===== src/rtl/updi_pkg.sv =====
// Shared definitions for the UPDI transmitter.
// Holds the controller state encoding, frame shape constants and the parity helper.
package updi_pkg;

  localparam int unsigned DATA_BITS = 8;
  localparam int unsigned STOP_BITS = 2;

  typedef enum logic [2:0] {
    StIdle,
    StFetch,
    StLoad,
    StStart,
    StData,
    StParity,
    StStop,
    StBreak
  } updi_state_e;

  // Even parity: the parity bit makes the total count of ones even.
  function automatic logic parity_even(input logic [DATA_BITS-1:0] d);
    return ^d;
  endfunction

endpackage


===== src/rtl/updi_baud_tick.sv =====
// Bit-time generator for the UPDI transmitter.
// Ports:
//   clk     - clock
//   rst     - synchronous active-high reset
//   restart - hold the counter at 0; counting starts on the first cycle it is low
//   tick    - high on the last cycle of each CLK_DIV-cycle bit time
module updi_baud_tick #(
  parameter int unsigned CLK_DIV = 16
) (
  input  logic clk,
  input  logic rst,
  input  logic restart,
  output logic tick
);

  localparam logic [15:0] LastCnt = 16'(CLK_DIV - 1);

  logic [15:0] cnt_q;

  assign tick = !restart && (cnt_q == LastCnt);

  always_ff @(posedge clk) begin
    if (rst || restart) begin
      cnt_q <= '0;
    end else if (cnt_q == LastCnt) begin
      cnt_q <= '0;
    end else begin
      cnt_q <= cnt_q + 16'd1;
    end
  end

endmodule


===== src/rtl/updi_tx.sv =====
// UPDI serial transmitter: pulls bytes from an upstream fifo and sends
// 12-bit frames (start, 8 data LSB first, even parity, 2 stop), or a BREAK.
// Ports:
//   clk, rst    - clock, synchronous active-high reset
//   fifo_data   - byte from the fifo, valid the cycle after fifo_rd_en
//   fifo_empty  - fifo has no bytes
//   fifo_rd_en  - one-cycle read strobe (only in FETCH)
//   break_req   - single-cycle BREAK request pulse
//   tx          - serial line, idle high (registered)
//   tx_en       - line driver enable (registered)
//   busy        - controller is not idle
module updi_tx
  import updi_pkg::*;
#(
  parameter int unsigned CLK_DIV    = 16,
  parameter int unsigned BREAK_BITS = 12
) (
  input  logic       clk,
  input  logic       rst,
  input  logic [7:0] fifo_data,
  input  logic       fifo_empty,
  output logic       fifo_rd_en,
  input  logic       break_req,
  output logic       tx,
  output logic       tx_en,
  output logic       busy
);

  localparam int unsigned BrkW = $clog2(BREAK_BITS + 1);

  updi_state_e     state_q;
  logic [7:0]      shift_q;
  logic            par_q;
  logic [2:0]      bit_cnt_q;
  logic [BrkW-1:0] brk_cnt_q;
  logic            brk_pend_q;
  logic            tx_q;
  logic            tx_en_q;

  logic restart;
  logic tick;

  // Holding the counter through IDLE/FETCH/LOAD makes it start at 0 on entry
  // to START or BREAK.
  assign restart = (state_q == StIdle) || (state_q == StFetch) || (state_q == StLoad);

  updi_baud_tick #(
    .CLK_DIV(CLK_DIV)
  ) u_baud (
    .clk    (clk),
    .rst    (rst),
    .restart(restart),
    .tick   (tick)
  );

  assign fifo_rd_en = (state_q == StFetch);
  assign busy       = (state_q != StIdle);
  assign tx         = tx_q;
  assign tx_en      = tx_en_q;

  always_ff @(posedge clk) begin
    if (rst) begin
      state_q    <= StIdle;
      shift_q    <= '0;
      par_q      <= 1'b0;
      bit_cnt_q  <= '0;
      brk_cnt_q  <= '0;
      brk_pend_q <= 1'b0;
      tx_q       <= 1'b1;
      tx_en_q    <= 1'b0;
    end else begin
      // Set first so that the clear on BREAK entry below takes priority.
      if (break_req) brk_pend_q <= 1'b1;

      // Line outputs are decoded from the current state, so the line trails
      // the state by one cycle; this keeps tx/tx_en free of input paths.
      tx_q    <= 1'b1;
      tx_en_q <= 1'b1;

      unique case (state_q)
        StIdle: begin
          tx_en_q <= 1'b0;
          if (brk_pend_q) begin
            brk_pend_q <= 1'b0;
            brk_cnt_q  <= '0;
            state_q    <= StBreak;
          end else if (!fifo_empty) begin
            state_q <= StFetch;
          end
        end
        StFetch: begin
          tx_en_q <= 1'b0;
          state_q <= StLoad;
        end
        StLoad: begin
          tx_en_q   <= 1'b0;
          shift_q   <= fifo_data;
          par_q     <= parity_even(fifo_data);
          bit_cnt_q <= '0;
          state_q   <= StStart;
        end
        StStart: begin
          tx_q <= 1'b0;
          if (tick) state_q <= StData;
        end
        StData: begin
          tx_q <= shift_q[0];
          if (tick) begin
            shift_q <= shift_q >> 1;
            if (bit_cnt_q == 3'(DATA_BITS - 1)) begin
              bit_cnt_q <= '0;
              state_q   <= StParity;
            end else begin
              bit_cnt_q <= bit_cnt_q + 3'd1;
            end
          end
        end
        StParity: begin
          tx_q <= par_q;
          if (tick) state_q <= StStop;
        end
        StStop: begin
          if (tick) begin
            if (bit_cnt_q == 3'(STOP_BITS - 1)) begin
              bit_cnt_q <= '0;
              state_q   <= StIdle;
            end else begin
              bit_cnt_q <= bit_cnt_q + 3'd1;
            end
          end
        end
        StBreak: begin
          tx_q <= 1'b0;
          if (tick) begin
            if (brk_cnt_q == BrkW'(BREAK_BITS - 1)) begin
              brk_cnt_q <= '0;
              bit_cnt_q <= '0;
              state_q   <= StStop;
            end else begin
              brk_cnt_q <= brk_cnt_q + BrkW'(1);
            end
          end
        end
        default: state_q <= StIdle;
      endcase
    end
  end

endmodule


===== config.mk =====
export PLATFORM = ihp-sg13g2
export DESIGN_NAME = updi_tx
export DESIGN_NICKNAME = d
export VERILOG_FILES = /design/src/rtl/updi_pkg.sv /design/src/rtl/updi_baud_tick.sv /design/src/rtl/updi_tx.sv
export SDC_FILE = /design/constraint.sdc
export NUM_CORES = 1
export LEC_CHECK = 0
export BUFFER_PORTS_ARGS = -buffer_cell sg13g2_buf_4
export CAP_MARGIN = 20
export CELL_PAD_IN_SITES_DETAIL_PLACEMENT = 1
export CELL_PAD_IN_SITES_GLOBAL_PLACEMENT = 2
export CORE_MARGIN = 18
export CORE_UTILIZATION = 35
export CTS_CLUSTER_SIZE = 6
export DETAILED_ROUTE_END_ITERATION = 10
export PLACE_DENSITY = 0.68
export RECOVER_POWER = 50
export SLEW_MARGIN = 20
export SYNTH_ARGS = -nofsm -noshare
export SYNTH_HDL_FRONTEND = slang
export SYNTH_SLANG_ARGS = --single-unit
export TNS_END_PERCENT = 50

===== constraint.sdc =====
create_clock -name clk -period 1.55 [get_ports clk]
set_input_delay 0.2325 -clock clk [delete_from_list [all_inputs] [get_ports clk]]
set_output_delay 0.2325 -clock clk [all_outputs]
set_load 0.005 [all_outputs]

* After elaboration in Yosys (flattened, before gate mapping) *
Index checks and enable logic that the tools add are counted.

word-level totals
  register bits after elaboration = 38
  input port bits = 12
  output and inout port bits = 4
  logic and storage cells = 80

cells by class
  add/subtract/negate cells = 3
  equal/unequal tests = 21
  muxes and demuxes = 29
  reductions and logical operators = 18

operators by type and width
  kind                                            count
  2-to-1 mux 3 bit                                16
  case mux 3 bit (8 select lines)                 1
  inequality test 2 bit, second input constant    9
  adder 16 x 1 -> 16 bit, second input constant   1
  == test 16 x 4 -> 1 bit, second input constant  1
  case mux 8 bit (2 select lines)                 1
  == test 3 bit, second input constant            5
  2-to-1 mux 4 bit                                3
  case mux 3 bit (4 select lines)                 1
  AND reduction 9 bit                             1
  2-to-1 mux 8 bit                                1
  case mux 4 bit (2 select lines)                 1
  XOR reduction 8 bit                             1
  == test 3 x 1 -> 1 bit, second input constant   2
  == test 3 x 2 -> 1 bit, second input constant   2
  AND reduction 5 bit                             1
  adder 4 x 1 -> 4 bit, second input constant     1
  == test 4 bit, second input constant            1
  2-to-1 mux 1 bit                                4
  nonzero test 2 bit                              2
  nonzero test 4 bit                              1
  OR reduction 2 bit                              2
  adder 3 x 1 -> 3 bit, second input constant     1
  zero test 3 bit                                 1
  9 further kinds                                 11

* Depth between registers and ports, before layout *
Gate-level depths: netlist (run 1).

  word-level depth = 7
  depth in mapped cells = 8
  gate-level depth less buffers = 5

* Cells and area by module *
A second synthesis (run 1) with hierarchy kept.

unflattened totals
  cells, all modules = 236
  area total of the unflattened synthesis = 3929.9 um^2

by module, submodules not included
  module          times used  cells an instance  area each (um^2)  sequential area each (um^2)
  updi_tx         1           154                2458.4            1077.8
  updi_baud_tick  1           82                 1471.5            783.8

* Least setup slack after synthesis (run 1) *
Ideal clock, no wire load.

  path kind = reg2reg
  start point = register u_baud.cnt_q[1]
  end point = register brk_cnt_q[3]
  setup time = 0.125 ns
  arrival time = 1.047 ns
  data required time = 1.425 ns
  slack = 0.378 ns
  stages on the path, launching flop included = 7
  buffers on the path = 1
  clock period less this slack = 1.172 ns
  path through = dfrbpq_1 and4_2 and4_1 buf_8 nand4_1 mux2_1 nor3_2

between the ends
  longest elaborated chain between the ends = 4

ends and longest elaborated chain
  item                                    line                  source
  start, declared                         updi_baud_tick.sv:18  logic [15:0] cnt_q;
  start signal, assigned                  updi_baud_tick.sv:28  cnt_q <= cnt_q + 16'd1;
  == test 16 x 4 -> 1 bit                 updi_baud_tick.sv:20  assign tick = !restart && (cnt_q == LastCnt);
  logical AND 1 bit                       updi_baud_tick.sv:20
  inequality test 2 bit (no source line)  -
  AND reduction 3 bit (no source line)    -
  end signal, assigned                    updi_tx.sv:140        brk_cnt_q <= brk_cnt_q + BrkW'(1);
  end, declared                           updi_tx.sv:35         logic [BrkW-1:0] brk_cnt_q;

Every way passes these cells.
A chain may end at the register's enable or synchronous reset.

* Final worst setup path (run 1) *
  start point = register state_q[1]
  end point = output busy

between the ends
  longest elaborated chain between the ends = 1

ends and longest elaborated chain
  item                    line           source
  start, declared         updi_tx.sv:31  updi_state_e state_q;
  start signal, assigned  updi_tx.sv:63  state_q <= StIdle;
  start signal, assigned  updi_tx.sv:86  state_q <= StBreak;
  start signal, assigned  updi_tx.sv:88  state_q <= StFetch;
  nonzero test 3 bit      updi_tx.sv:57  assign busy = (state_q != StIdle);
  end, declared           updi_tx.sv:26  output logic busy

Every way passes these cells.

==> results.py, run 1 <==
metrics = {
    "sta": {
        "fin_crit_ps": 1360,
        "timing.final.ws_setup_ps": 195,
        "hold_violations": 0,
        "slew_violations": 0,
        "rsz0062_at_grt": "false",
        "setup_tns_ps": 0,
        "relSlewSlack_pct": 85.3,
        "fin_skew_ps": 8.28,
        "drv_fanout": 0,
        "period_share_pct": 87.4,
        "fmax_mhz": 738,
        "setup_viol": 0,
        "tightest_slew_ps": 368,
    },
    "yosys": {
        "synthCells": 231,
        "synth_area_sq_um": 3820,
        "yosysSeqAreaShare_pct": 48.7,
        "avgSynthCellArea_sq_um": 16.5,
        "synth.distinct_cells": 32,
        "ys_warn_count": 1,
        "synth-seq-cells": 38,
    },
    "drt": {
        "wl_metal3_mm": 2.65,
        "wirelength_mm": 6.70,
        "drtAntennaViolNets": 0,
        "dr_wl_metal4_microns": 0,
        "wl_metal2_mm": 4.04,
        "drtIter0Drc": 90,
        "post-route-drc-count": 0,
        "avgViaCountPerCell": 5.54,
        "vias": 1646,
        "dr.pass1.iters": 4,
        "wire_per_inst_microns": 22.5,
    },
    "critical_path": {
        "worstSetupEndpointType": "output port",
        "critPathLaunchType": "flip-flop",
        "cp_max_fo": 8,
        "path_class": "reg2out",
        "cp_data_arrival_time_ps": 1120,
        "worstPathRequired_ps": 1320,
    },
    "place": {
        "dp_hpwl_mm": 5.08,
        "numPortBuffers": 15,
        "gp_congestion": 0.436,
        "dpl_cell_area_sq_um": 4300,
        "pre_cts_ws_ps": 233,
    },
    "clock_tree": {
        "cts_inserted_buffers": 9,
        "clock_path_buffers": 2,
        "cts-htree-levels": 3,
        "postCtsResizedCells": 0,
        "cts-root-buf": "buf_4",
        "clkLatencyLatePin_ps": 230,
        "ctsHoldBuffers": 0,
        "path_clk_slew_ps": 50,
        "cts_setup_buffers": 0,
        "cts_tree": "built",
        "cts_sinks": 38,
    },
    "floorplanning": {
        "ios": 16,
        "dieHeight_microns": 141,
        "die_x_microns": 141,
        "nWellTaps": 0,
        "start_util_pct": 36.0,
        "row_count": 27,
        "core_sq_um": 10600,
        "dieArea_sq_um": 19700,
    },
    "cells_and_area": {
        "multi_input_area_sq_um": 1810,
        "finish.net_count": 309,
        "antenna_cells": 0,
        "drive_above_1_share_pct": 9.09,
        "design_area_sq_um": 4440,
        "fillers": 757,
        "regArea_sq_um": 1860,
        "area_growth_pct": 16.0,
    },
    "power_and_ir_drop": {
        "power_mw": 2.71,
        "cellPowerDensity_nw_per_um2": 611,
        "leakagePower_nw": 376,
        "vdd_drop_max_mv": 7.75,
    },
    "global_routing": {
        "grt_max_degree": 9,
        "grt_overflow_total": 0,
        "grtUsageTotal_pct": 5.26,
        "grt_pass1_wl_mm": 11.3,
        "antenna_found_initial": 0,
        "grt_pass1_vias": 1857,
    },
    "outcome": {
        "status": "complete, no violations",
    },
    "job": {
        "max-cap-violations": 0,
    },
    "hold_path": {
        "hold_class": "in2reg",
    },
}
[kinds of logic (layout without fill, tap and decap cells)]
kind of cell | Yosys count | count (layout) | synth area share (%)
AO/OA/AOI/OAI | 26 | 26 | 6.93
AND/OR/NAND/NOR | 118 | 118 | 27.9
flip-flops | 38 | 38 | 48.7
buffers and inverters | 17 | 46 | 3.70
XOR/XNOR | 22 | 22 | 8.35
other | 1 | 38 | 0.190
multiplexers | 9 | 9 | 4.27
[sequential cells by signal, indices dropped and copies added (netlist names)]
name          cells
u_baud.cnt_q     16
tx_en             1
shift_q           8
brk_pend_q        1
brk_cnt_q         4
tx                1
par_q             1
bit_cnt_q         3
state_q           3
[per-stage QoR]
| stage | hold slack (ps) | utilization [%] | instances |
|---|---|---|---|
| after detailed placement | 301 | 40.5 | 286 |
| after floorplan | 281 | - | 268 |
| final | 152 | 41.7 | 297 |
| after CTS | 140 | 41.8 | 297 |
| after global routing | 125 | 41.7 | 297 |
| after global placement | 304 | 40.5 | 286 |
[where the power goes]
group | switching (mW) | internal [mW] | total [mW]
clock network | 0.234 | 0.217 | 0.451
logic | 0.385 | 0.283 | 0.667
registers | 0.0725 | 1.52 | 1.59
total | 0.692 | 2.02 | 2.71
[critical path, stage by stage, from the launching register on]
cell	delay (ps)
dfrbpq_1	210
buf_2	130
nor3_1	270
inv_1	70
dlygate4sd2_1	220
[cell type report]
cell class	count	share of cell area [%]
tie cells	38	6.22
inverters	7	0.859
flip-flops and latches	38	42.0
repair buffers	28	7.08
clock buffers	9	2.94
clock inverters	2	0.245
multi-input cells	175	40.7
[final timing paths]
path,startpoint,end,slack [ps],depth (start not counted)
worst max-delay path,state_q[1],busy,190,4
worst min-delay path,rst,brk_cnt_q[3],150,2
worst max register to register,u_baud.cnt_q[1],brk_cnt_q[1],240,6
worst min register to register,shift_q[7],shift_q[7],310,2
[metal layers]
layer,part of all wire (%),vias up,global-route usage (%)
Metal5,0,-,0
Metal2,60,735,14.5
Metal1,-,911,-
Metal3,40,0,7.42
Metal4,0,0,0
[synth_stat cells, drive strengths merged]
cell type / instances / area share, %
dfrbpq: 38 / 49
a21o: 3 / 1.0
tiehi: 1 / 0.19
a21oi: 12 / 3.0
and3: 4 / 1.3
nor4: 8 / 3.1
and4: 2 / 0.81
xnor2: 13 / 4.9
nor2b: 6 / 1.4
and2: 3 / 0.71
mux2: 9 / 4.3
nand4: 6 / 1.7
nand2: 16 / 3.1
inv: 7 / 1.0
a22oi: 1 / 0.28
nand3: 8 / 1.9
or2: 4 / 0.95
nand2b: 2 / 0.47
a221oi: 2 / 0.76
xor2: 9 / 3.4
o21ai: 8 / 1.9
nor3: 17 / 4.2
nor2: 42 / 8.1
buf: 10 / 2.7
[cell usage in the layout, fill, tap and decap left out, types with 12 or more instances in the layout]
master	n
nand2_1	15
xnor2_1	13
a21oi_1	12
tiehi	38
buf_4	20
nor2_1	41
buf_1	12
dfrbpq_1	38
nor3_1	16
Note: power is estimated with default switching activity, not from simulation.
==> run 2: changes to the inputs <==
--- a/config.mk
+++ b/config.mk
@@ -13,6 +13,7 @@
 export CORE_UTILIZATION = 35
 export CTS_CLUSTER_SIZE = 6
 export DETAILED_ROUTE_END_ITERATION = 10
+export GPL_TIMING_DRIVEN = 0
 export PLACE_DENSITY = 0.68
 export RECOVER_POWER = 50
 export SLEW_MARGIN = 20
==> run 2 against run 1 <==
Sequential cell count did not move; sequential share of layout area shrank 0.89 points; wire length grew 2.8%; global-route usage is 0.087 points lower; worst hold slack better by 23 ps; sequential power about the same; critical endpoint is now brk_cnt_q[3]; register-to-register slack got worse by 110 ps.
==> results.py, run 2 (synthesized netlist as in run 1, its figures left out) <==
metrics = {
    "hold_path": {
        "hold_class": "in2reg",
    },
    "drt": {
        "dr_wl_metal4_microns": 66,
        "wire_per_inst_microns": 22.7,
        "drtAntennaViolNets": 0,
        "wl_metal2_mm": 3.96,
        "wl_metal3_mm": 2.86,
        "dr.max_layer_used": "Metal4",
        "drtIter0Drc": 89,
        "post-route-drc-count": 0,
        "avgViaCountPerCell": 5.59,
        "wirelength_mm": 6.89,
        "dr.pass1.iters": 4,
        "vias": 1693,
    },
    "cells_and_area": {
        "largest_reg_flops": 16,
        "final_cell_mix": "nor2_1 (41), dfrbpq_1 (38), tiehi (38)",
        "finish.net_count": 315,
        "layout_commonest_cell": "nor2_1",
        "design_area_sq_um": 4530,
        "reg_top3": "u_baud.cnt_q x16, shift_q x8, brk_cnt_q x4",
        "regMostFlops": "u_baud.cnt_q",
        "layout.cells.non_filler": 303,
        "drive_above_1_share_pct": 13.9,
        "area_growth_pct": 18.6,
        "antenna_cells": 0,
    },
    "clock_tree": {
        "cts_sinks": 38,
        "clock_path_buffers": 2,
        "path_clk_slew_ps": 50,
        "cts-root-buf": "buf_4",
        "clkLatencyLatePin_ps": 230,
        "cts-htree-levels": 3,
        "cts_tree": "built",
        "cts_inserted_buffers": 9,
    },
    "outcome": {
        "status": "complete, no violations",
    },
    "floorplanning": {
        "nWellTaps": 0,
        "dieArea_sq_um": 19700,
        "core_sq_um": 10600,
        "start_util_pct": 36.0,
        "row_count": 27,
        "die_x_microns": 141,
        "dieHeight_microns": 141,
        "ios": 16,
    },
    "place": {
        "dp_hpwl_mm": 5.30,
        "numPortBuffers": 15,
        "dpl_cell_area_sq_um": 4370,
        "gp_congestion": 0.436,
        "dp.cells": 291,
    },
    "sta": {
        "hold_violations": 0,
        "drv_fanout": 0,
        "setup_tns_ps": 0,
        "slew_violations": 0,
        "fmax_mhz": 702,
        "setup_viol": 0,
        "rsz0062_at_grt": "false",
        "period_share_pct": 91.9,
        "fin_crit_ps": 1420,
        "fin_skew_ps": 10.4,
        "tightest_slew_ps": 340,
        "relSlewSlack_pct": 86.4,
    },
    "job": {
        "max-cap-violations": 0,
    },
    "critical_path": {
        "cp_max_fo": 8,
        "path_class": "reg2reg",
        "cp_data_arrival_time_ps": 1530,
        "worstSetupEndpointType": "flip-flop",
        "critPathLaunchType": "flip-flop",
        "worstPathRequired_ps": 1650,
    },
    "global_routing": {
        "antenna_found_initial": 0,
        "grt_overflow_total": 0,
        "grt_pass1_vias": 1834,
        "grtUsageTotal_pct": 5.17,
        "grt_pass1_wl_mm": 11.3,
        "grt_max_degree": 9,
    },
    "power_and_ir_drop": {
        "vdd_drop_max_mv": 4.99,
        "cellPowerDensity_nw_per_um2": 614,
        "leakagePower_nw": 370,
    },
}
run 2: cell types whose count changed in the layout (fill, tap and decap cells not counted), moves of 2 or more:
| cell | before | now |
|---|---|---|
| a21oi_2 | 0 | 2 |
| buf_2 | 1 | 10 |
| a21oi_1 | 12 | 10 |
| buf_1 | 12 | 8 |
run 2: cell type report:
cell class	count	area (sq um)
buffer	10	102
clock buffer	9	131
clock inverter	2	10.9
fill	763	6100
inverter	7	38.1
multi-input combinational	175	1830
sequential	38	1860
tie	38	276
timing repair buffer	24	288
run 2: path summary, 6_finish.rpt:
kind | start | endpoint | depth (start not counted) | slack [ps]
max | u_baud.cnt_q[0] | brk_cnt_q[3] | 7 | 130
min | rst | tx_en | 2 | 180
max reg2reg | u_baud.cnt_q[0] | brk_cnt_q[3] | 7 | 130
min reg2reg | shift_q[3] | shift_q[3] | 2 | 320
run 2: timing repair:
item,CTS,global route
hold endpoints to repair,0,0
resized for setup,2,3
gates cloned,0,0
endpoints found under the setup margin,9,20
hold buffers,0,0
pin swaps,0,1
setup buffers,0,1
run 2: per-stage QoR:
stage	utilization [%]	power (mW)	hold WS (ps)	worst slack, ps
CTS	42.5	2.81	181	30.3
detailed placement	41.1	2.34	305	6.30
global placement	40.5	2.31	296	220
floorplan	-	2.07	281	378
global route	42.6	2.97	166	1.14
finish	42.6	2.78	176	125
run 2: layer usage:
metal,global-route usage (%),up-vias
Metal3,7.81,12
Metal2,13.6,754
Metal1,-,927
Metal4,0,0
Metal5,0,-
run 2: power breakdown:
group | switching, mW | internal [mW] | total, mW
registers | 0.0545 | 1.52 | 1.57
logic | 0.424 | 0.324 | 0.748
clock network | 0.242 | 0.217 | 0.460
run 2: worst max-delay path, cell delays in order, from the launching register on:
cell and delay, ps:
dfrbpq_1 240, and4_1 230, and4_1 200, buf_8 80
buf_2 120, nand4_1 190, mux2_1 180, nor3_2 60
==> run 3: changes to the inputs <==
--- a/config.mk
+++ b/config.mk
@@ -5,7 +5,7 @@
 export SDC_FILE = /design/constraint.sdc
 export NUM_CORES = 1
 export LEC_CHECK = 0
-export BUFFER_PORTS_ARGS = -buffer_cell sg13g2_buf_4
+export BUFFER_PORTS_ARGS = -buffer_cell sg13g2_buf_2
 export CAP_MARGIN = 20
 export CELL_PAD_IN_SITES_DETAIL_PLACEMENT = 1
 export CELL_PAD_IN_SITES_GLOBAL_PLACEMENT = 2
==> run 3 against run 2 <==
Critical endpoint unchanged; highest routed layer unchanged; power decreased by 1.3%; utilization shrank 0.72 points; die area unchanged; final area is 1.7% lower; register-to-register slack worse by 20 ps; wire length fell by 0.10%; worst hold slack better by 15 ps; sequential share of layout area grew 0.70 points.
==> results.py, run 3 (synthesized netlist as in run 1, its figures left out) <==
metrics = {
    "cells_and_area": {
        "reg_top3": "u_baud.cnt_q x16, shift_q x8, brk_cnt_q x4",
        "largest_reg_flops": 16,
        "antenna_cells": 0,
        "final_cell_mix": "nor2_1 (41), dfrbpq_1 (38), tiehi (38)",
        "finish.net_count": 316,
        "area_growth_pct": 16.6,
        "drive_above_1_share_pct": 14.5,
        "regMostFlops": "u_baud.cnt_q",
        "final_core_util_pct": 41.9,
        "layout_commonest_cell": "nor2_1",
    },
    "clock_tree": {
        "clkLatencyLatePin_ps": 230,
        "cts-root-buf": "buf_4",
        "cts_inserted_buffers": 9,
        "cts_sinks": 38,
        "cts-htree-levels": 3,
        "clock_path_buffers": 2,
        "cts_tree": "built",
        "path_clk_slew_ps": 50,
    },
    "global_routing": {
        "antenna_found_initial": 0,
        "grt_overflow_total": 0,
        "grt_max_degree": 9,
        "grt_pass1_wl_mm": 11.5,
        "grt_pass1_vias": 1870,
        "grtUsageTotal_pct": 5.24,
    },
    "hold_path": {
        "min_path_cells": 3,
        "hold_class": "in2reg",
    },
    "floorplanning": {
        "dieArea_sq_um": 19700,
        "die_x_microns": 141,
        "dieHeight_microns": 141,
        "start_util_pct": 36.0,
        "core_sq_um": 10600,
        "row_count": 27,
        "ios": 16,
        "nWellTaps": 0,
    },
    "critical_path": {
        "worstPathRequired_ps": 1660,
        "crit_slowest_cell": "dfrbpq_1",
        "path_depth": 7,
        "crit_chain": "and4_2 > and4_1 > buf_8 > buf_2 > nand4_1 > mux2_1 > nor3_2",
        "path_buf_inv": 2,
        "cpPeakStageDelay_ps": 240,
        "cp_data_arrival_time_ps": 1550,
        "path_class": "reg2reg",
        "path_delay_family": "simple AND/OR/NAND/NOR gates",
        "r2r_cells": 7,
        "worstSetupEndpointType": "flip-flop",
        "critPathLaunchType": "flip-flop",
        "cp_max_fo": 8,
    },
    "sta": {
        "setup_tns_ps": 0,
        "drv_fanout": 0,
        "hold_slack_ps": 190,
        "rsz0062_at_grt": "false",
        "setup_viol": 0,
        "fin_crit_ps": 1440,
        "relSlewSlack_pct": 84.3,
        "slew_violations": 0,
        "fmax_mhz": 692,
        "fin_skew_ps": 8.74,
        "hold_violations": 0,
        "period_share_pct": 93.2,
        "tightest_slew_ps": 395,
    },
    "drt": {
        "vias": 1651,
        "drtAntennaViolNets": 0,
        "drtIter0Drc": 71,
        "wirelength_mm": 6.88,
        "avgViaCountPerCell": 5.43,
        "dr.pass1.iters": 4,
        "post-route-drc-count": 0,
        "wire_per_inst_microns": 22.6,
    },
    "place": {
        "dp_hpwl_mm": 5.26,
        "numPortBuffers": 15,
        "gp_congestion": 0.436,
    },
    "outcome": {
        "status": "complete, no violations",
    },
    "job": {
        "max-cap-violations": 0,
    },
    "power_and_ir_drop": {
        "vdd_drop_max_mv": 5.07,
        "leakagePower_nw": 376,
        "power_mw": 2.75,
        "cellPowerDensity_nw_per_um2": 616,
    },
}
==> run 3: per-stage QoR <==
| step | area (sq um) | cells | worst slack [ps] |
|---|---|---|---|
| after global placement | 4230 | 283 | 216 |
| after floorplan | 4090 | 268 | 378 |
| after global routing | 4460 | 304 | 2.37 |
| after detailed placement | 4290 | 291 | -3.83 |
| after CTS | 4430 | 302 | 1.32 |
| final | 4460 | 304 | 106 |
==> run 3: cell type report <==
type,count,area [sq um]
Buffer,10,103
Fill cell,758,6170
Clock buffer,9,131
Timing Repair Buffer,25,209
Sequential cell,38,1860
Tie cell,38,276
Inverter,7,38.1
Multi-Input combinational cell,175,1830
Clock inverter,2,10.9
==> run 3: final timing paths <==
check / startpoint / end / slack, ps
max: u_baud.cnt_q[0] / brk_cnt_q[3] / 110
max reg2reg: u_baud.cnt_q[0] / brk_cnt_q[3] / 110
min reg2reg: shift_q[7] / shift_q[7] / 320
min: break_req / brk_pend_q / 190
==> run 3: worst min-delay path, cell delays in order <==
cell and delay (ps):
buf_2 60, nor2_1 50, nor3_1 40
==> run 3: per-layer routing <==
metal / share of wire [%] / track usage [%] / wire [microns]
Metal3: 41 / 7.60 / 2850
Metal4: 0.25 / 0 / 17
Metal5: 0 / 0 / 0
Metal2: 58 / 14.2 / 4010
==> run 3: report_power, final <==
part | internal (mW) | switching, mW
sequential | 1.52 | 0.0540
clock | 0.217 | 0.239
combinational | 0.297 | 0.420
==> run 3: what timing repair did <==
item	in CTS	in global routing
pin swaps	1	1
hold buffers	0	0
resized for setup	2	4
endpoints found under the setup margin	10	21
setup buffers	0	2
